<file path="src/rtl/memory_arbiter_if.sv">
// Bus bundle for memory_arbiter: instruction/data requester side plus the RAM port.
// The arbiter connects through the slave modport; the requester/RAM environment uses master.
interface memory_arbiter_if #(
  parameter int ADDR_W = 32,
  parameter int DATA_W = 32
);
  logic              iREN;
  logic [ADDR_W-1:0] iaddr;
  logic              iwait;
  logic [DATA_W-1:0] iload;
  logic              dREN;
  logic              dWEN;
  logic [ADDR_W-1:0] daddr;
  logic [DATA_W-1:0] dstore;
  logic              dwait;
  logic [DATA_W-1:0] dload;
  logic              merr;
  logic              ramREN;
  logic              ramWEN;
  logic [ADDR_W-1:0] ramaddr;
  logic [DATA_W-1:0] ramstore;
  logic [DATA_W-1:0] ramload;
  logic [1:0]        ramstate;

  // Handshake: a requester holds xREN/xWEN high until it sees xwait=0 for one cycle;
  // dropping the request earlier aborts the access with no completion.
  modport slave (
    input  iREN, iaddr, dREN, dWEN, daddr, dstore, ramload, ramstate,
    output iwait, iload, dwait, dload, merr, ramREN, ramWEN, ramaddr, ramstore
  );

  modport master (
    output iREN, iaddr, dREN, dWEN, daddr, dstore, ramload, ramstate,
    input  iwait, iload, dwait, dload, merr, ramREN, ramWEN, ramaddr, ramstore
  );
endinterface

</file>
<file path="src/rtl/memory_arbiter.sv">
// Shares one RAM port between instruction fetch and data accesses. Data wins by default;
// a streak counter forces an instruction grant after MAX_DSTREAK data completions.
module memory_arbiter #(
  parameter int ADDR_W      = 32,
  parameter int DATA_W      = 32,
  parameter int MAX_DSTREAK = 3
) (
  input  logic             CLK,
  input  logic             nRST,
  memory_arbiter_if.slave  bus,
  output logic [1:0]       dbg_state
);
  typedef enum logic [1:0] {IDLE = 2'd0, DSERV = 2'd1, ISERV = 2'd2} state_e;

  localparam logic [1:0] RS_ACCESS = 2'd2;
  localparam logic [1:0] RS_ERROR  = 2'd3;
  localparam logic [3:0] MAX_S     = 4'(MAX_DSTREAK);

  state_e      state_q, state_d;
  logic [3:0]  streak_q, streak_d;

  logic              done, err, dreq;
  logic              iwait_c, dwait_c, merr_c, ren_c, wen_c;
  logic [ADDR_W-1:0] addr_c;
  logic [DATA_W-1:0] store_c, iload_c, dload_c;

  always_comb begin
    state_d  = state_q;
    streak_d = streak_q;
    iwait_c  = 1'b1;
    dwait_c  = 1'b1;
    merr_c   = 1'b0;
    ren_c    = 1'b0;
    wen_c    = 1'b0;
    addr_c   = '0;
    store_c  = '0;
    iload_c  = '0;
    dload_c  = '0;
    done     = (bus.ramstate == RS_ACCESS) || (bus.ramstate == RS_ERROR);
    err      = (bus.ramstate == RS_ERROR);
    dreq     = bus.dREN | bus.dWEN;

    case (state_q)
      IDLE: begin
        if (dreq && !(bus.iREN && streak_q >= MAX_S)) state_d = DSERV;
        else if (bus.iREN)                            state_d = ISERV;
      end
      DSERV: begin
        if (!dreq) begin
          state_d = IDLE;
        end else begin
          addr_c  = bus.daddr;
          store_c = bus.dstore;
          wen_c   = bus.dWEN;
          ren_c   = bus.dREN & ~bus.dWEN;
          if (done) begin
            dwait_c = 1'b0;
            dload_c = bus.ramload;
            merr_c  = err;
            state_d = IDLE;
            if (streak_q != 4'hF) streak_d = streak_q + 4'd1;
          end
        end
      end
      ISERV: begin
        if (!bus.iREN) begin
          state_d = IDLE;
        end else begin
          ren_c  = 1'b1;
          addr_c = bus.iaddr;
          if (done) begin
            iwait_c  = 1'b0;
            iload_c  = bus.ramload;
            merr_c   = err;
            state_d  = IDLE;
            streak_d = 4'd0;
          end
        end
      end
      default: state_d = IDLE;
    endcase

    // The streak only measures how long an instruction request has been waiting.
    if (!bus.iREN) streak_d = 4'd0;
  end

  always_ff @(posedge CLK or negedge nRST) begin
    if (!nRST) begin
      state_q  <= IDLE;
      streak_q <= 4'd0;
    end else begin
      state_q  <= state_d;
      streak_q <= streak_d;
    end
  end

  assign bus.iwait    = iwait_c;
  assign bus.iload    = iload_c;
  assign bus.dwait    = dwait_c;
  assign bus.dload    = dload_c;
  assign bus.merr     = merr_c;
  assign bus.ramREN   = ren_c;
  assign bus.ramWEN   = wen_c;
  assign bus.ramaddr  = addr_c;
  assign bus.ramstore = store_c;
  assign dbg_state    = state_q;
endmodule

</file>
<file path="src/flat_wrapper.sv">
// flat-port wrapper written by rule: the top's interface ports become plain ports
module memory_arbiter_flat 
#(
  parameter int ADDR_W      = 32,
  parameter int DATA_W      = 32,
  parameter int MAX_DSTREAK = 3
)
  (CLK, nRST, dbg_state, bus_iREN, bus_iaddr, bus_dREN, bus_dWEN, bus_daddr, bus_dstore, bus_ramload, bus_ramstate, bus_iwait, bus_iload, bus_dwait, bus_dload, bus_merr, bus_ramREN, bus_ramWEN, bus_ramaddr, bus_ramstore);
  memory_arbiter_if #(.ADDR_W(ADDR_W), .DATA_W(DATA_W)) bus_i ();
  input  logic CLK;
  input  logic nRST;
  output logic [1:0] dbg_state;
  input wire logic [$bits(bus_i.iREN)-1:0] bus_iREN;
  input wire logic [$bits(bus_i.iaddr)-1:0] bus_iaddr;
  input wire logic [$bits(bus_i.dREN)-1:0] bus_dREN;
  input wire logic [$bits(bus_i.dWEN)-1:0] bus_dWEN;
  input wire logic [$bits(bus_i.daddr)-1:0] bus_daddr;
  input wire logic [$bits(bus_i.dstore)-1:0] bus_dstore;
  input wire logic [$bits(bus_i.ramload)-1:0] bus_ramload;
  input wire logic [$bits(bus_i.ramstate)-1:0] bus_ramstate;
  output wire logic [$bits(bus_i.iwait)-1:0] bus_iwait;
  output wire logic [$bits(bus_i.iload)-1:0] bus_iload;
  output wire logic [$bits(bus_i.dwait)-1:0] bus_dwait;
  output wire logic [$bits(bus_i.dload)-1:0] bus_dload;
  output wire logic [$bits(bus_i.merr)-1:0] bus_merr;
  output wire logic [$bits(bus_i.ramREN)-1:0] bus_ramREN;
  output wire logic [$bits(bus_i.ramWEN)-1:0] bus_ramWEN;
  output wire logic [$bits(bus_i.ramaddr)-1:0] bus_ramaddr;
  output wire logic [$bits(bus_i.ramstore)-1:0] bus_ramstore;
  assign bus_i.iREN = bus_iREN;
  assign bus_i.iaddr = bus_iaddr;
  assign bus_i.dREN = bus_dREN;
  assign bus_i.dWEN = bus_dWEN;
  assign bus_i.daddr = bus_daddr;
  assign bus_i.dstore = bus_dstore;
  assign bus_i.ramload = bus_ramload;
  assign bus_i.ramstate = bus_ramstate;
  assign bus_iwait = bus_i.iwait;
  assign bus_iload = bus_i.iload;
  assign bus_dwait = bus_i.dwait;
  assign bus_dload = bus_i.dload;
  assign bus_merr = bus_i.merr;
  assign bus_ramREN = bus_i.ramREN;
  assign bus_ramWEN = bus_i.ramWEN;
  assign bus_ramaddr = bus_i.ramaddr;
  assign bus_ramstore = bus_i.ramstore;
  memory_arbiter #(.ADDR_W(ADDR_W), .DATA_W(DATA_W), .MAX_DSTREAK(MAX_DSTREAK)) u_core (.CLK(CLK), .nRST(nRST), .bus(bus_i), .dbg_state(dbg_state));
endmodule
</file>
<file path="config.mk">
export PLATFORM = ihp-sg13g2
export DESIGN_NAME = memory_arbiter_flat
export DESIGN_NICKNAME = d
export VERILOG_FILES = /design/src/rtl/memory_arbiter_if.sv /design/src/rtl/memory_arbiter.sv /design/src/flat_wrapper.sv
export SDC_FILE = /design/constraint.sdc
export NUM_CORES = 1
export LEC_CHECK = 0
export BUFFER_PORTS_ARGS = -buffer_cell sg13g2_buf_2
export CORE_UTILIZATION = 31
export DETAILED_ROUTE_END_ITERATION = 7
export PLACE_DENSITY = 0.84
export SETUP_SLACK_MARGIN = 0.5
export SYNTH_ARGS = -nofsm -noshare
export SYNTH_HDL_FRONTEND = slang
export SYNTH_SLANG_ARGS = --single-unit
export TNS_END_PERCENT = 100
</file>
<file path="constraint.sdc">
create_clock -name CLK -period 1.3 [get_ports CLK]
set_clock_uncertainty 0.05 [all_clocks]
set_input_delay 0.26 -clock CLK [delete_from_list [all_inputs] [get_ports CLK]]
set_output_delay 0.26 -clock CLK [all_outputs]
set_load 0.01 [all_outputs]
</file>
<file path="ihp-sg13g2_excerpts/config.mk">
# Some lines of ihp-sg13g2/config.mk
# The design's config.mk overrides what is set with ?=.
export DONT_USE_CELLS += \
sg13g2_lgcp_1 \
sg13g2_sighold \
sg13g2_slgcp_1 \
sg13g2_dfrbp_2
export CORE_MARGIN ?= 17.5
export PLACE_DENSITY ?= 0.65
export MIN_ROUTING_LAYER    ?= Metal2
export MAX_ROUTING_LAYER    ?= Metal5
</file>
<file path="ihp-sg13g2_excerpts/tech.lef">
# Some lines of ihp-sg13g2/lef/sg13g2_tech.lef
LAYER Metal2
  TYPE ROUTING ;
  DIRECTION VERTICAL ;
  PITCH 0.48 ;
  WIDTH 0.20 ;
END Metal2
LAYER Metal3
  TYPE ROUTING ;
  DIRECTION HORIZONTAL ;
  PITCH 0.42 ;
  WIDTH 0.20 ;
END Metal3
LAYER Metal4
  TYPE ROUTING ;
  DIRECTION VERTICAL ;
  PITCH 0.48 ;
  WIDTH 0.20 ;
END Metal4
LAYER Metal5
  TYPE ROUTING ;
  DIRECTION HORIZONTAL ;
  PITCH 0.42 ;
  WIDTH 0.20 ;
END Metal5
# Some lines of ihp-sg13g2/lef/sg13g2_stdcell.lef
SITE CoreSite
  CLASS CORE ;
  SIZE 0.48 BY 3.78 ;
END CoreSite
</file>
<file path="ihp-sg13g2_excerpts/setRC.tcl">
# Some lines of ihp-sg13g2/setRC.tcl
# kohm/um and pF/um, for estimates until the routed wires are extracted.
set_layer_rc -layer Metal2 -resistance 2.53519E-03 -capacitance 1.69121E-04
set_layer_rc -layer Metal3 -resistance 1.54329E-03 -capacitance 1.82832E-04
set_layer_rc -layer Metal4 -resistance 6.31424E-04 -capacitance 1.66454E-04
set_layer_rc -layer Metal5 -resistance 6.84051E-04 -capacitance 8.57431E-05
set_wire_rc -signal -resistance 2.07259E-03 -capacitance 1.73072E-04
set_wire_rc -clock -resistance 2.48603E-03 -capacitance 1.44812E-04
</file>
<file path="ihp-sg13g2_excerpts/cells.lib">
/* Excerpt of the cell library that the flow read, with its values unchanged. It holds, for a
   selection of cell families, the type with the most total area after synthesis of run 1. Some
   cells of the worst setup path after layout of run 1 are included. Delay tables are given for some
   arcs of that path, cut to the rows and columns near its slews and loads. Other cells, attributes
   and tables are omitted. */
/* ihp-sg13g2/lib/sg13g2_stdcell_typ_1p20V_25C.lib */
library (sg13g2_stdcell_typ_1p20V_25C) {
  delay_model : table_lookup;
  capacitive_load_unit (1,pf);
  leakage_power_unit : "1pW";
  time_unit : "1ns";
  voltage_unit : "1V";
  input_threshold_pct_fall : 50;
  input_threshold_pct_rise : 50;
  nom_temperature : 25;
  nom_voltage : 1.2;
  output_threshold_pct_fall : 50;
  output_threshold_pct_rise : 50;
  slew_lower_threshold_pct_fall : 20;
  slew_lower_threshold_pct_rise : 20;
  slew_upper_threshold_pct_fall : 80;
  slew_upper_threshold_pct_rise : 80;
  operating_conditions (sg13g2_stdcell_typ_1p20V_25C) {
    process : 1;
    temperature : 25;
    voltage : 1.2;
  }
  lu_table_template (TIMING_DELAY_7x7ds1) {
    variable_1 : input_net_transition;
    variable_2 : total_output_net_capacitance;
  }
  cell (sg13g2_a22oi_1) {
    area : 10.8486;
    cell_leakage_power : 138.865;
    pin (Y) {
      direction : "output";
      function : "!((A1*A2)+(B1*B2))";
    }
    pin (A1) {
      direction : "input";
      capacitance : 0.00310361;
    }
    pin (A2) {
      direction : "input";
      capacitance : 0.00309569;
    }
    pin (B1) {
      direction : "input";
      capacitance : 0.00303787;
    }
    pin (B2) {
      direction : "input";
      capacitance : 0.00301539;
    }
  }
  cell (sg13g2_and2_1) {
    area : 9.072;
    cell_leakage_power : 137.61;
    pin (X) {
      direction : "output";
      function : "(A*B)";
      timing () {
        related_pin : "A";
        timing_sense : positive_unate;
        timing_type : combinational;
        cell_rise (TIMING_DELAY_7x7ds1) {
          index_1 ("0.0186, 0.0966, 0.174");
          index_2 ("0.001, 0.0234");
          values ( \
            "0.0662975, 0.135082", \
            "0.0984872, 0.168245", \
            "0.119611, 0.190195" \
          );
        }
      }
    }
    pin (A) {
      direction : "input";
      capacitance : 0.00254256;
    }
    pin (B) {
      direction : "input";
      capacitance : 0.00253612;
    }
  }
  cell (sg13g2_buf_8) {
    area : 23.5872;
    cell_leakage_power : 692.69;
    pin (X) {
      direction : "output";
      function : "A";
      timing () {
        related_pin : "A";
        timing_sense : positive_unate;
        timing_type : combinational;
        cell_rise (TIMING_DELAY_7x7ds1) {
          index_1 ("0.0186, 0.0966");
          index_2 ("0.001, 0.1872");
          values ( \
            "0.0558704, 0.128711", \
            "0.0936785, 0.167695" \
          );
        }
      }
    }
    pin (A) {
      direction : "input";
      capacitance : 0.00856578;
    }
  }
  cell (sg13g2_dfrbpq_1) {
    area : 48.9888;
    cell_leakage_power : 510.516;
    pin (Q) {
      direction : "output";
      function : "IQ";
    }
    pin (CLK) {
      direction : "input";
      capacitance : 0.00276968;
    }
    pin (D) {
      direction : "input";
      capacitance : 0.00141962;
    }
    pin (RESET_B) {
      direction : "input";
      capacitance : 0.00508666;
    }
    ff (IQ,IQN) {
      clear : "RESET_B'";
      clocked_on : "CLK";
      next_state : "D";
    }
  }
  cell (sg13g2_dfrbpq_2) {
    area : 50.8032;
    pin (Q) {
      direction : "output";
      function : "IQ";
      timing () {
        related_pin : "CLK";
        timing_sense : non_unate;
        timing_type : rising_edge;
        cell_fall (TIMING_DELAY_7x7ds1) {
          index_1 ("0.0186, 0.0966");
          index_2 ("0.001, 0.0468");
          values ( \
            "0.166796, 0.229169", \
            "0.204373, 0.266674" \
          );
        }
      }
    }
    pin (CLK) {
      direction : "input";
      capacitance : 0.00277906;
    }
    pin (D) {
      direction : "input";
      capacitance : 0.00142328;
    }
    pin (RESET_B) {
      direction : "input";
      capacitance : 0.00513072;
    }
    ff (IQ,IQN) {
      clear : "RESET_B'";
      clocked_on : "CLK";
      next_state : "D";
    }
  }
  cell (sg13g2_inv_1) {
    area : 5.4432;
    cell_leakage_power : 63.0032;
    pin (Y) {
      direction : "output";
      function : "!(A)";
    }
    pin (A) {
      direction : "input";
      capacitance : 0.00286745;
    }
  }
  cell (sg13g2_nand3b_1) {
    area : 12.7008;
    pin (Y) {
      direction : "output";
      function : "!(!A_N*B*C)";
      timing () {
        related_pin : "A_N";
        timing_sense : positive_unate;
        timing_type : combinational;
        cell_fall (TIMING_DELAY_7x7ds1) {
          index_1 ("0.0186, 0.0966");
          index_2 ("0.001, 0.0234, 0.039");
          values ( \
            "0.0761481, 0.214057, 0.307378", \
            "0.107709, 0.245637, 0.339225" \
          );
        }
      }
    }
    pin (A_N) {
      direction : "input";
      capacitance : 0.00222256;
    }
    pin (B) {
      direction : "input";
      capacitance : 0.00297309;
    }
    pin (C) {
      direction : "input";
      capacitance : 0.00298984;
    }
  }
  cell (sg13g2_nor2_2) {
    area : 10.8864;
    pin (Y) {
      direction : "output";
      function : "!(A+B)";
      timing () {
        related_pin : "A";
        timing_sense : negative_unate;
        timing_type : combinational;
        cell_rise (TIMING_DELAY_7x7ds1) {
          index_1 ("0.0966, 0.174");
          index_2 ("0.001, 0.0234");
          values ( \
            "0.0627281, 0.136898", \
            "0.0745904, 0.16073" \
          );
        }
      }
    }
    pin (A) {
      direction : "input";
      capacitance : 0.00580332;
    }
    pin (B) {
      direction : "input";
      capacitance : 0.00560432;
    }
  }
}
</file>
* Word-level counts from Yosys, hierarchy flattened *
Cells that the tools add are included.

cells by class
  bitwise gates (word level) = 3
  multipliers = 0
  reductions and logical operators = 6
  mux-type cells = 36
  equality and inequality tests = 11
  divide/modulo/power cells = 0
  order comparisons = 1
  shift-type cells = 0
  add/sub/neg operators = 1

operators by type and width
  kind                                                                                 count
  32-bit 2-to-1 mux                                                                    9
  32-bit one-hot mux with 2 select lines                                               1
  4-bit 2-to-1 mux                                                                     5
  3-bit by 2-bit inequality test with 1-bit output, second input constant              5
  1-bit 2-to-1 mux                                                                     12
  2-bit 2-to-1 mux                                                                     5
  4-bit one-hot mux with 2 select lines                                                1
  2-bit == test, second input constant                                                 3
  2-bit one-hot mux with 3 select lines                                                1
  5-bit AND reduction                                                                  1
  4-bit by 1-bit adder with 4-bit output, second input constant                        1
  4-bit by 2-bit greater-or-equal comparator with 1-bit output, second input constant  1
  4-bit inequality test, second input constant                                         1
  1-bit one-hot mux with 2 select lines                                                2
  3-bit by 1-bit inequality test with 1-bit output, second input constant              1
  2-bit by 1-bit == test with 1-bit output, second input constant                      1
  1-bit logical AND                                                                    2
  2-bit logical NOT                                                                    1
  1-bit AND                                                                            1
  1-bit logical NOT                                                                    1
  1-bit logical OR                                                                     1
  1-bit NOT                                                                            1
  1-bit bitwise OR                                                                     1

storage, ports and cells
  input bits = 135
  output and inout port bits = 135
  latch bits = 0
  memory bits (writable) = 0
  register bits = 6
  word-level logic and storage cells = 60
  memories = 0
  ROM bits = 0

* Logic depth before layout (Yosys ltp) *
Gate-level depths: netlist of run 1.

  depth in word-level cells = 6
  gate-level depth with buffers = 6
  depth with buffers taken out = 5

* Least setup slack after synthesis of run 1 *
Ideal clock, no wire load.

  kind = register to output
  start point = register u_core.state_q[1] (netlist: u_core.dbg_state[1])
  end point = output bus_iload[22]
  arrival = 0.831 ns
  slack = 0.159 ns
  data required time = 0.990 ns
  path buffers = 1
  stages on the path, launching flop included = 5
  path through = dfrbpq_1 > nand3b_1 > nor2_2 > buf_8 > and2_1

on the way
  longest elaborated chain between the ends = 2

RTL lines
  element                   line                  source
  start: declaration        memory_arbiter.sv:19  state_e state_q, state_d;
  start signal: assignment  memory_arbiter.sv:92  state_q <= state_d;
  2-bit == test             memory_arbiter.sv:43  case (state_q)
  32-bit 2-to-1 mux         memory_arbiter.sv:43
  end: declaration          flat_wrapper.sv:22    output wire logic [$bits(bus_i.iload)-1:0] bus_iload;

No other way between the ends.

* Final worst setup path of run 1 *
  start point = register u_core.state_q[0] (netlist: u_core.dbg_state[0])
  end point = output bus_iload[26]

The elaborated chain is that of the path after synthesis.

* Use of the excerpt's cells after synthesis of run 1 *
cells by type
  cell type                      count  area of all instances (sq um)
  and2_1                         100    907.2
  a22oi_1                        34     368.9
  buf_8                          13     306.6
  dfrbpq_1                       6      293.9
  inv_1                          39     212.3
  nor2_2                         2      21.8
  nand3b_1                       1      12.7
  types not in the excerpt (17)  36     344.7
  total                          231    2468.1

* Worst setup path after layout of run 1, arc by arc *
With extracted wires. A load is pins plus wire; the timer also models wire resistance, so a delay can differ from the table's value at that load.

launch
  kind = register to output
  launch clock arrival = 0.1619 ns

arc by arc
  cell type  pins    edge in and out  wire delay to the input (ns)  input slew (ns)  load capacitance (pF)  cell delay (ns)
  dfrbpq_2   CLK->Q  rise->fall       0.0000                        0.0320           0.0268                 0.2081
  nand3b_1   A_N->Y  fall->fall       0.0004                        0.0535           0.0119                 0.1572
  nor2_2     A->Y    fall->rise       0.0001                        0.1216           0.0104                 0.0991
  buf_8      A->X    rise->rise       0.0001                        0.0680           0.0637                 0.1041
  buf_1      A->X    rise->rise       0.0007                        0.0449           0.0063                 0.0764
  buf_2      A->X    rise->rise       0.0001                        0.0353           0.0072                 0.0736
  and2_1     A->X    rise->rise       0.0001                        0.0269           0.0060                 0.0850
  buf_2      A->X    rise->rise       0.0001                        0.0368           0.0131                 0.0833

at the end point
  arrival = 1.0504 ns
  data required time = 0.9900 ns
  slack = -0.0604 ns

==> results.txt, run 1 <==
Nature of the critical path startpoint: a register. At the worst endpoint, the arrival time is 1.05 ns. Using the TritonRoute via totals, the vias-per-cell ratio works out to 4.93. The power per unit of standard cell area works out to 221 mW/mm^2.

Wire segments on Metal3 add up to 5.04 mm in the final route. Clock-pin slew was measured on the worst setup and hold paths at 0.03 ns. The total setup violations reported at the end of the flow was 103. The overall power after layout was 0.00128 W; the mean area per synthesized cell was 10.7 sq um. For this configuration, the core starts out at a cell density of 32.0%. For the final routed database, the setup TNS stands at -2.28 ns.

For the count of antenna-violating nets left after detailed routing, the log shows 0. In the post-synthesis netlist, the biggest area contributors are sg13g2_and2_1, sg13g2_a22oi_1, sg13g2_buf_8. Max-cap violations in this run came to 0. The peak supply drop was 0.00243 V; the later-pin clock latency in the skew report was 0.16 ns. The final worst setup slack is -0.0604 ns, and the total number of nets in the final design is 677. Cell taking the most area after synthesis: sg13g2_and2_1. The die outline area came out at 0.0154 sq mm. TritonCTS created 3 clock buffers. In the finished design, the share of the clock period the worst path needs comes to 105%.

The core region is 0.00772 sq mm. The number of hold-repair buffers added at the cts stage came out at 0. The logs give 12.4 mm for the HPWL after detailed placement and 9 for the largest net degree at the start of global routing. The initial antenna violation count was 0.

The tools report the synthesized instance count as 231. The achievable frequency was 735 MHz; the worst slew slack as a fraction of its limit was 93.9%. Across the placement rows, the number of tap cells is 0.

The first-pass GRT wire length was 20.7 mm; the setup slack of the worst register-to-register path was 0.10 ns. The type of the worst min-delay path is input port to register. The routed layout has 2665 vias. The run gives 24 as the number of distinct standard cells referenced by the synthesized netlist. Setup repair after global routing could not meet its margin everywhere.

The root buffer cell is sg13g2_buf_4. The global-route usage over all layers was 12.2%; the deepest level of the CTS H-tree was 1. The number of DRC violations after detailed-routing iteration 0 is 164, and the largest fanout on the critical path is 7.

The post-synthesis net count is 366. The run gives 1 as the number of warning messages in the yosys log. TritonCTS built the clock tree. Before CTS, the worst setup slack after placement is -0.0156 ns. The number of antenna diodes in the final layout is 0. The maximum root-to-sink buffer count is 2. The most used standard cell by instance count after synthesis is sg13g2_and2_1. The count of final max-slew check failures is 0.

Counting the fill cells in the layout gives 362. Sequential share of the synthesized area: 11.9%. The max-fanout violation count was 0.

Via count of the first global-routing pass: 2614. In the detailed route, the total length drawn on Metal4 is 615 um. Counting I/O delays and the setup requirement, the final critical path takes 1.36 ns. The floorplan step set the die height to 124 um.

In this run the core area contains 23 standard-cell rows. Measured on the finished design, the core utilization comes to 75.3%. After global routing the overflow that remains totals 0. Final-report hold violation count: 0. Counting flops and latches in the post-synthesis netlist gives 6.

The classification of the worst setup path was register to output pin. For the data required time at the worst endpoint, the log shows 0.99 ns. The run gives 0 as the total DRC errors in the routed layout. For this design the top-level I/O count stands at 270. For this block, the routed nets add up to 14.7 mm of wire. The die outline width was 124 um; the Metal2 layer wirelength in the final routing was 9.00 mm. After detailed routing, the average wire length per cell comes to 27.1 um. The area growth from synthesis to layout is 135%. The clock net in this run drives a total of 6 sinks. The run finished, with violations left. The dominant synthesized flop cell was sg13g2_dfrbpq_1. The leakage component of the power was 191 nW; the top-area cell type share of the netlist area was 36.8%. STA classifies the critical path endpoint as an output pin.

The checks that failed: setup timing. The commonest cells after synthesis are sg13g2_and2_1, sg13g2_inv_1, sg13g2_a22oi_1, sg13g2_buf_8, sg13g2_dfrbpq_1. Fraction of final layout cells sized beyond drive strength 1: 60.4%. The pin slew with the least headroom to its limit is 0.153 ns.

The placer congestion estimate came out at 0.639. The cell area that synthesis handed to floorplanning was 0.00247 sq mm. The count of buffers added on input and output ports is 269.

The tools report the first-pass iteration count of the detailed router as 5.
where the power goes:
part / internal, W / switching, W
clock: 0.0000928 / 0.0000536
combinational: 0.000524 / 0.000346
sequential: 0.000260 / 0.00000678
total: 0.000878 / 0.000406
routing by layer:
metal	GRT usage (%)	vias up	share of wire, %
Metal1	-	1360	-
Metal2	35.9	1204	61
Metal3	15.3	99	34
Metal4	0.152	2	4.2
Metal5	0	-	0.0068
sequential cells by signal, indices dropped and copies added (netlist names):
register and flops:
u_core.streak_q 4, u_core.dbg_state 2
what timing repair did:
item	in CTS	in global routing
setup endpoints to repair	139	141
gates resized for setup	56	24
setup buffers	17	7
pin swaps	8	12
cloned	0	0
cell usage in the layout, fill, tap and decap left out:
cell type | synthesis | routed
sg13g2_a21oi_1 | 4 | 3
sg13g2_a21oi_2 | 0 | 1
sg13g2_a221oi_1 | 1 | 1
sg13g2_a22oi_1 | 34 | 34
sg13g2_and2_1 | 100 | 99
sg13g2_and2_2 | 0 | 1
sg13g2_and3_1 | 1 | 1
sg13g2_and4_1 | 1 | 1
sg13g2_buf_1 | 4 | 15
sg13g2_buf_16 | 0 | 10
sg13g2_buf_2 | 0 | 278
sg13g2_buf_4 | 1 | 4
sg13g2_buf_8 | 13 | 21
sg13g2_dfrbpq_1 | 6 | 2
sg13g2_dfrbpq_2 | 0 | 4
sg13g2_inv_1 | 39 | 37
sg13g2_inv_8 | 0 | 2
sg13g2_mux2_1 | 1 | 1
sg13g2_nand2_1 | 3 | 3
sg13g2_nand2b_1 | 4 | 3
sg13g2_nand2b_2 | 0 | 1
sg13g2_nand3_1 | 2 | 2
sg13g2_nand3b_1 | 1 | 1
sg13g2_nand4_1 | 1 | 1
sg13g2_nor2_1 | 4 | 2
sg13g2_nor2_2 | 2 | 4
sg13g2_nor2b_1 | 1 | 1
sg13g2_nor3_1 | 1 | 1
sg13g2_nor3_2 | 1 | 1
sg13g2_o21ai_1 | 5 | 5
sg13g2_or2_1 | 1 | 1
critical path: stages, from the launching register on:
cell	delay, ns
sg13g2_dfrbpq_2	0.21
sg13g2_nand3b_1	0.16
sg13g2_nor2_2	0.10
sg13g2_buf_8	0.10
sg13g2_buf_1	0.08
sg13g2_buf_2	0.07
sg13g2_and2_1	0.08
sg13g2_buf_2	0.08
cells by family after synthesis:
group	count (synthesis)	share of synthesized area (%)
DFF	6	11.9
buffers and inverters	57	22.8
and+or+nand+nor	123	45.7
AOI/OAI and AO/OA	44	18.8
muxes	1	0.735
path summary, 6_finish.rpt:
path / from / to / cells after the start
max: u_core.dbg_state[0] / bus_iload[26] / 7
min: bus_ramstate[1] / u_core.dbg_state[1] / 2
max reg2reg: u_core.dbg_state[1] / u_core.streak_q[1] / 9
min reg2reg: u_core.streak_q[0] / u_core.streak_q[0] / 2
max in group asynchronous: nRST / u_core.dbg_state[0] / 1
min in group asynchronous: nRST / u_core.streak_q[0] / 1
layout make-up:
cell class / instances / area [sq um] / area share [%]
timing repair buffer: 324 / 3590 / 61.7
clock buffer: 4 / 50.8 / 0.874
sequential: 6 / 301 / 5.18
inverter: 39 / 238 / 4.09
multi-input combinational: 168 / 1630 / 28.1
metrics by stage:
step / cells / hold slack [ns] / instance area, sq um
after detailed placement: 513 / 0.259 / 4890
after CTS: 534 / 0.227 / 5520
after global routing: 541 / 0.239 / 5810
after floorplan: 231 / 0.222 / 2690
final: 541 / 0.234 / 5810
after global placement: 513 / 0.242 / 4890
Note: power is estimated with default switching activity, not from simulation.
==> run 2: changes to the inputs <==
--- a/config.mk
+++ b/config.mk
@@ -7,6 +7,7 @@
 export LEC_CHECK = 0
 export BUFFER_PORTS_ARGS = -buffer_cell sg13g2_buf_2
 export CORE_UTILIZATION = 31
+export CTS_BUF_LIST = sg13g2_buf_16
 export DETAILED_ROUTE_END_ITERATION = 7
 export PLACE_DENSITY = 0.84
 export SETUP_SLACK_MARGIN = 0.5
==> run 2 against run 1 <==
The flow now finishes without violations. Core utilization increased by 0.80 points. Critical path depth unchanged. Maximum frequency increased by 4.7%. Power increased by 19%. First-iteration DRC count increased by 4.3%. Combinational power decreased by 2.9%. Via count increased by 1.4%. Routed wire length increased by 0.82%. Register-to-register slack improved by 0.03 ns. Die area unchanged. Setup slack improved by 0.060 ns. Largest cell class unchanged. Largest power group unchanged.
==> results.txt, run 2 (synthesis results as in run 1) <==
The total overflow reported by the global router was 0 (unchanged); the fraction of final layout cells sized beyond drive strength 1 was 59.7% (-0.70 points). The tools report the post-route cell area as 0.00587 sq mm (+1.1%). The count of standard-cell rows was 23 (unchanged).

For the number of placed I/O pins, the log shows 270 (unchanged). Type of the worst min-delay path: register to register. The arrival time of data at the critical path endpoint was 0.99 ns (-0.06 ns). The largest net degree at the start of global routing was 9 (unchanged); the total DRC errors in the routed layout was 0 (unchanged). For the number of DRC violations after detailed-routing iteration 0, the log shows 171 (+4.3%). The largest fanout on the critical path works out to 7 (unchanged). The library cell used most frequently in the layout, excluding fill and tap cells, is sg13g2_buf_2.

The logs give 0 (unchanged) for the count of final max-slew check failures and 0.00772 sq mm (unchanged) for the placeable core region. The time the final worst path needs with I/O delays and setup is 1.30 ns (-0.0605 ns). The tools report the first-pass GRT wire length as 20.4 mm (-1.5%). The deepest level of the CTS H-tree is 1 (unchanged).

The leakage component of the power is 190 nW (-0.76%). The run gives 0 (unchanged) as the count of antenna-violating nets left after detailed routing. The logs give 0.270 ns (+0.0363 ns) for the worst hold margin and 93.7% (-0.19 points) for the worst slew slack as a fraction of its limit. The tools report the global-route usage over all layers as 11.9% (-0.24 points). Clock tree synthesis selected as its root buffer the cell sg13g2_buf_16. u_core.streak_q holds more flip-flops than any other register. Compared with the post-synthesis result, the final layout area differs by 138%. The max-fanout violation count was 0 (unchanged); the cell area after placement was 0.00489 sq mm (unchanged). Die outline area: 0.0154 sq mm (unchanged). STA classifies the critical path endpoint as an output pin. Power per unit of standard cell area: 261 mW/mm^2 (+18%). The first-pass iteration count of the detailed router was 4 (-1); the achievable frequency was 769 MHz (+4.7%).

Overall via count from detail_route: 2702 (+1.4%). The flip-flop count of the largest register, all copies and words added was 4 (unchanged); the die outline width was 124 um (unchanged). Setup repair after global routing could not meet its margin everywhere. The average detailed-routed wire length per instance came out at 27.2 um (+0.26%).

The HPWL after detailed placement was 12.4 mm (unchanged); the mean number of vias per cell was 4.97 (+0.83%). STA classifies the critical path startpoint as a register. The tools report the total setup violations reported at the end of the flow as 0 (-100%). The maximum root-to-sink buffer count came out at 2 (unchanged).

The critical path is of the register to output pin type. The flow ran to the end, and the final reports show no timing, DRC or antenna violations. The data required time at the worst endpoint is 0.99 ns (about the same). The vertical extent of the die works out to 124 um (unchanged).

The library cells used most frequently in the layout, excluding fill and tap cells, are sg13g2_buf_2, sg13g2_and2_1, sg13g2_inv_1, sg13g2_a22oi_1, sg13g2_buf_1. The well tap count was 0 (unchanged); the post-CTS clock slew at the launch and capture registers of the worst setup and hold paths was 0.02 ns (about the same). For the total inserted antenna cells, the log shows 0 (unchanged). Peak supply drop: 0.00455 V (+87%). For the via count of the first global-routing pass, the log shows 2587 (-1.0%).

The number of sinks driven by the clock tree was 6 (unchanged). The final clock period utilization by the worst path came out at 100% (-4.7 points). The pin slew with the least headroom to its limit was 0.158 ns (+0.00480 ns); the overall power after layout was 0.00153 W (+19%).

The post-detailed-routing wire length is 14.8 mm (+0.82%). The placer congestion estimate was 0.639 (unchanged). Number of clock buffers inserted by TritonCTS: 3 (unchanged). The total of buffers placed on input and output ports works out to 269 (unchanged). The starting density of the core was 32.0% (unchanged); the total number of nets in the final design was 680 (+0.44%). For the max capacitance violation total, the log shows 0 (unchanged). The final-report hold violation count is 0 (unchanged).

The later-pin clock latency in the skew report is 0.12 ns (-0.04 ns). TritonCTS built the clock tree. For the initial antenna violation count, the log shows 0 (unchanged).
## run 2: report_power, final
part	internal (W)	switching (W)
combinational	0.000498	0.000347
clock	0.000337	0.0000824
sequential	0.000261	0.00000693
## run 2: critical path: stages (launching register included)
cell,delay [ns]
sg13g2_dfrbpq_2,0.21
sg13g2_nand3b_1,0.17
sg13g2_nor2_2,0.09
sg13g2_buf_8,0.11
sg13g2_buf_1,0.07
sg13g2_buf_1,0.06
sg13g2_and2_1,0.08
sg13g2_buf_2,0.08
## run 2: what timing repair did
| action | in CTS | in global routing |
|---|---|---|
| setup endpoints to repair | 139 | 141 |
| gates cloned | 0 | 0 |
| resized for setup | 55 | 22 |
| hold buffers | 0 | 0 |
| pin swaps | 9 | 14 |
| endpoints found under the hold margin | 0 | 0 |
| setup buffers | 15 | 12 |
## run 2: path summary, 6_finish.rpt
kind / to / slack, ns / from / depth (start not counted)
worst max-delay path: bus_iload[26] / 0.00007 / u_core.dbg_state[0] / 7
worst min-delay path: u_core.streak_q[1] / 0.27 / u_core.streak_q[1] / 2
worst max register to register: u_core.streak_q[1] / 0.13 / u_core.dbg_state[1] / 8
worst min register to register: u_core.streak_q[1] / 0.27 / u_core.streak_q[1] / 2
max in group asynchronous: u_core.dbg_state[0] / 0.84 / nRST / 1
min in group asynchronous: u_core.streak_q[0] / 0.34 / nRST / 1
## run 2: stage by stage
stage	TNS, ns	instances	setup WS [ns]	utilization [%]
2_1_floorplan	0	231	0.187	-
3_3_place_gp	-0.00132	513	-0.00132	63.3
3_5_place_dp	-0.105	513	-0.0156	63.3
4_1_cts	-0.0405	532	-0.00949	72.7
5_1_grt	-3.08	544	-0.0757	76.1
6_report	0	544	0.0000712	76.1
## run 2: routing by layer
metal   wire length, um  GRT usage [%]
Metal3             5090           15.1
Metal2             9210           35.1
Metal5               14              0
Metal4              464          0.152
## run 2: area by class of cell
| type | count | area, sq um |
|---|---|---|
| Timing Repair Buffer | 327 | 3540 |
| Sequential cell | 6 | 301 |
| Multi-Input combinational cell | 168 | 1650 |
| Clock inverter | 1 | 5.44 |
| Fill cell | 355 | 1850 |
| Clock buffer | 3 | 136 |
| Inverter | 39 | 240 |
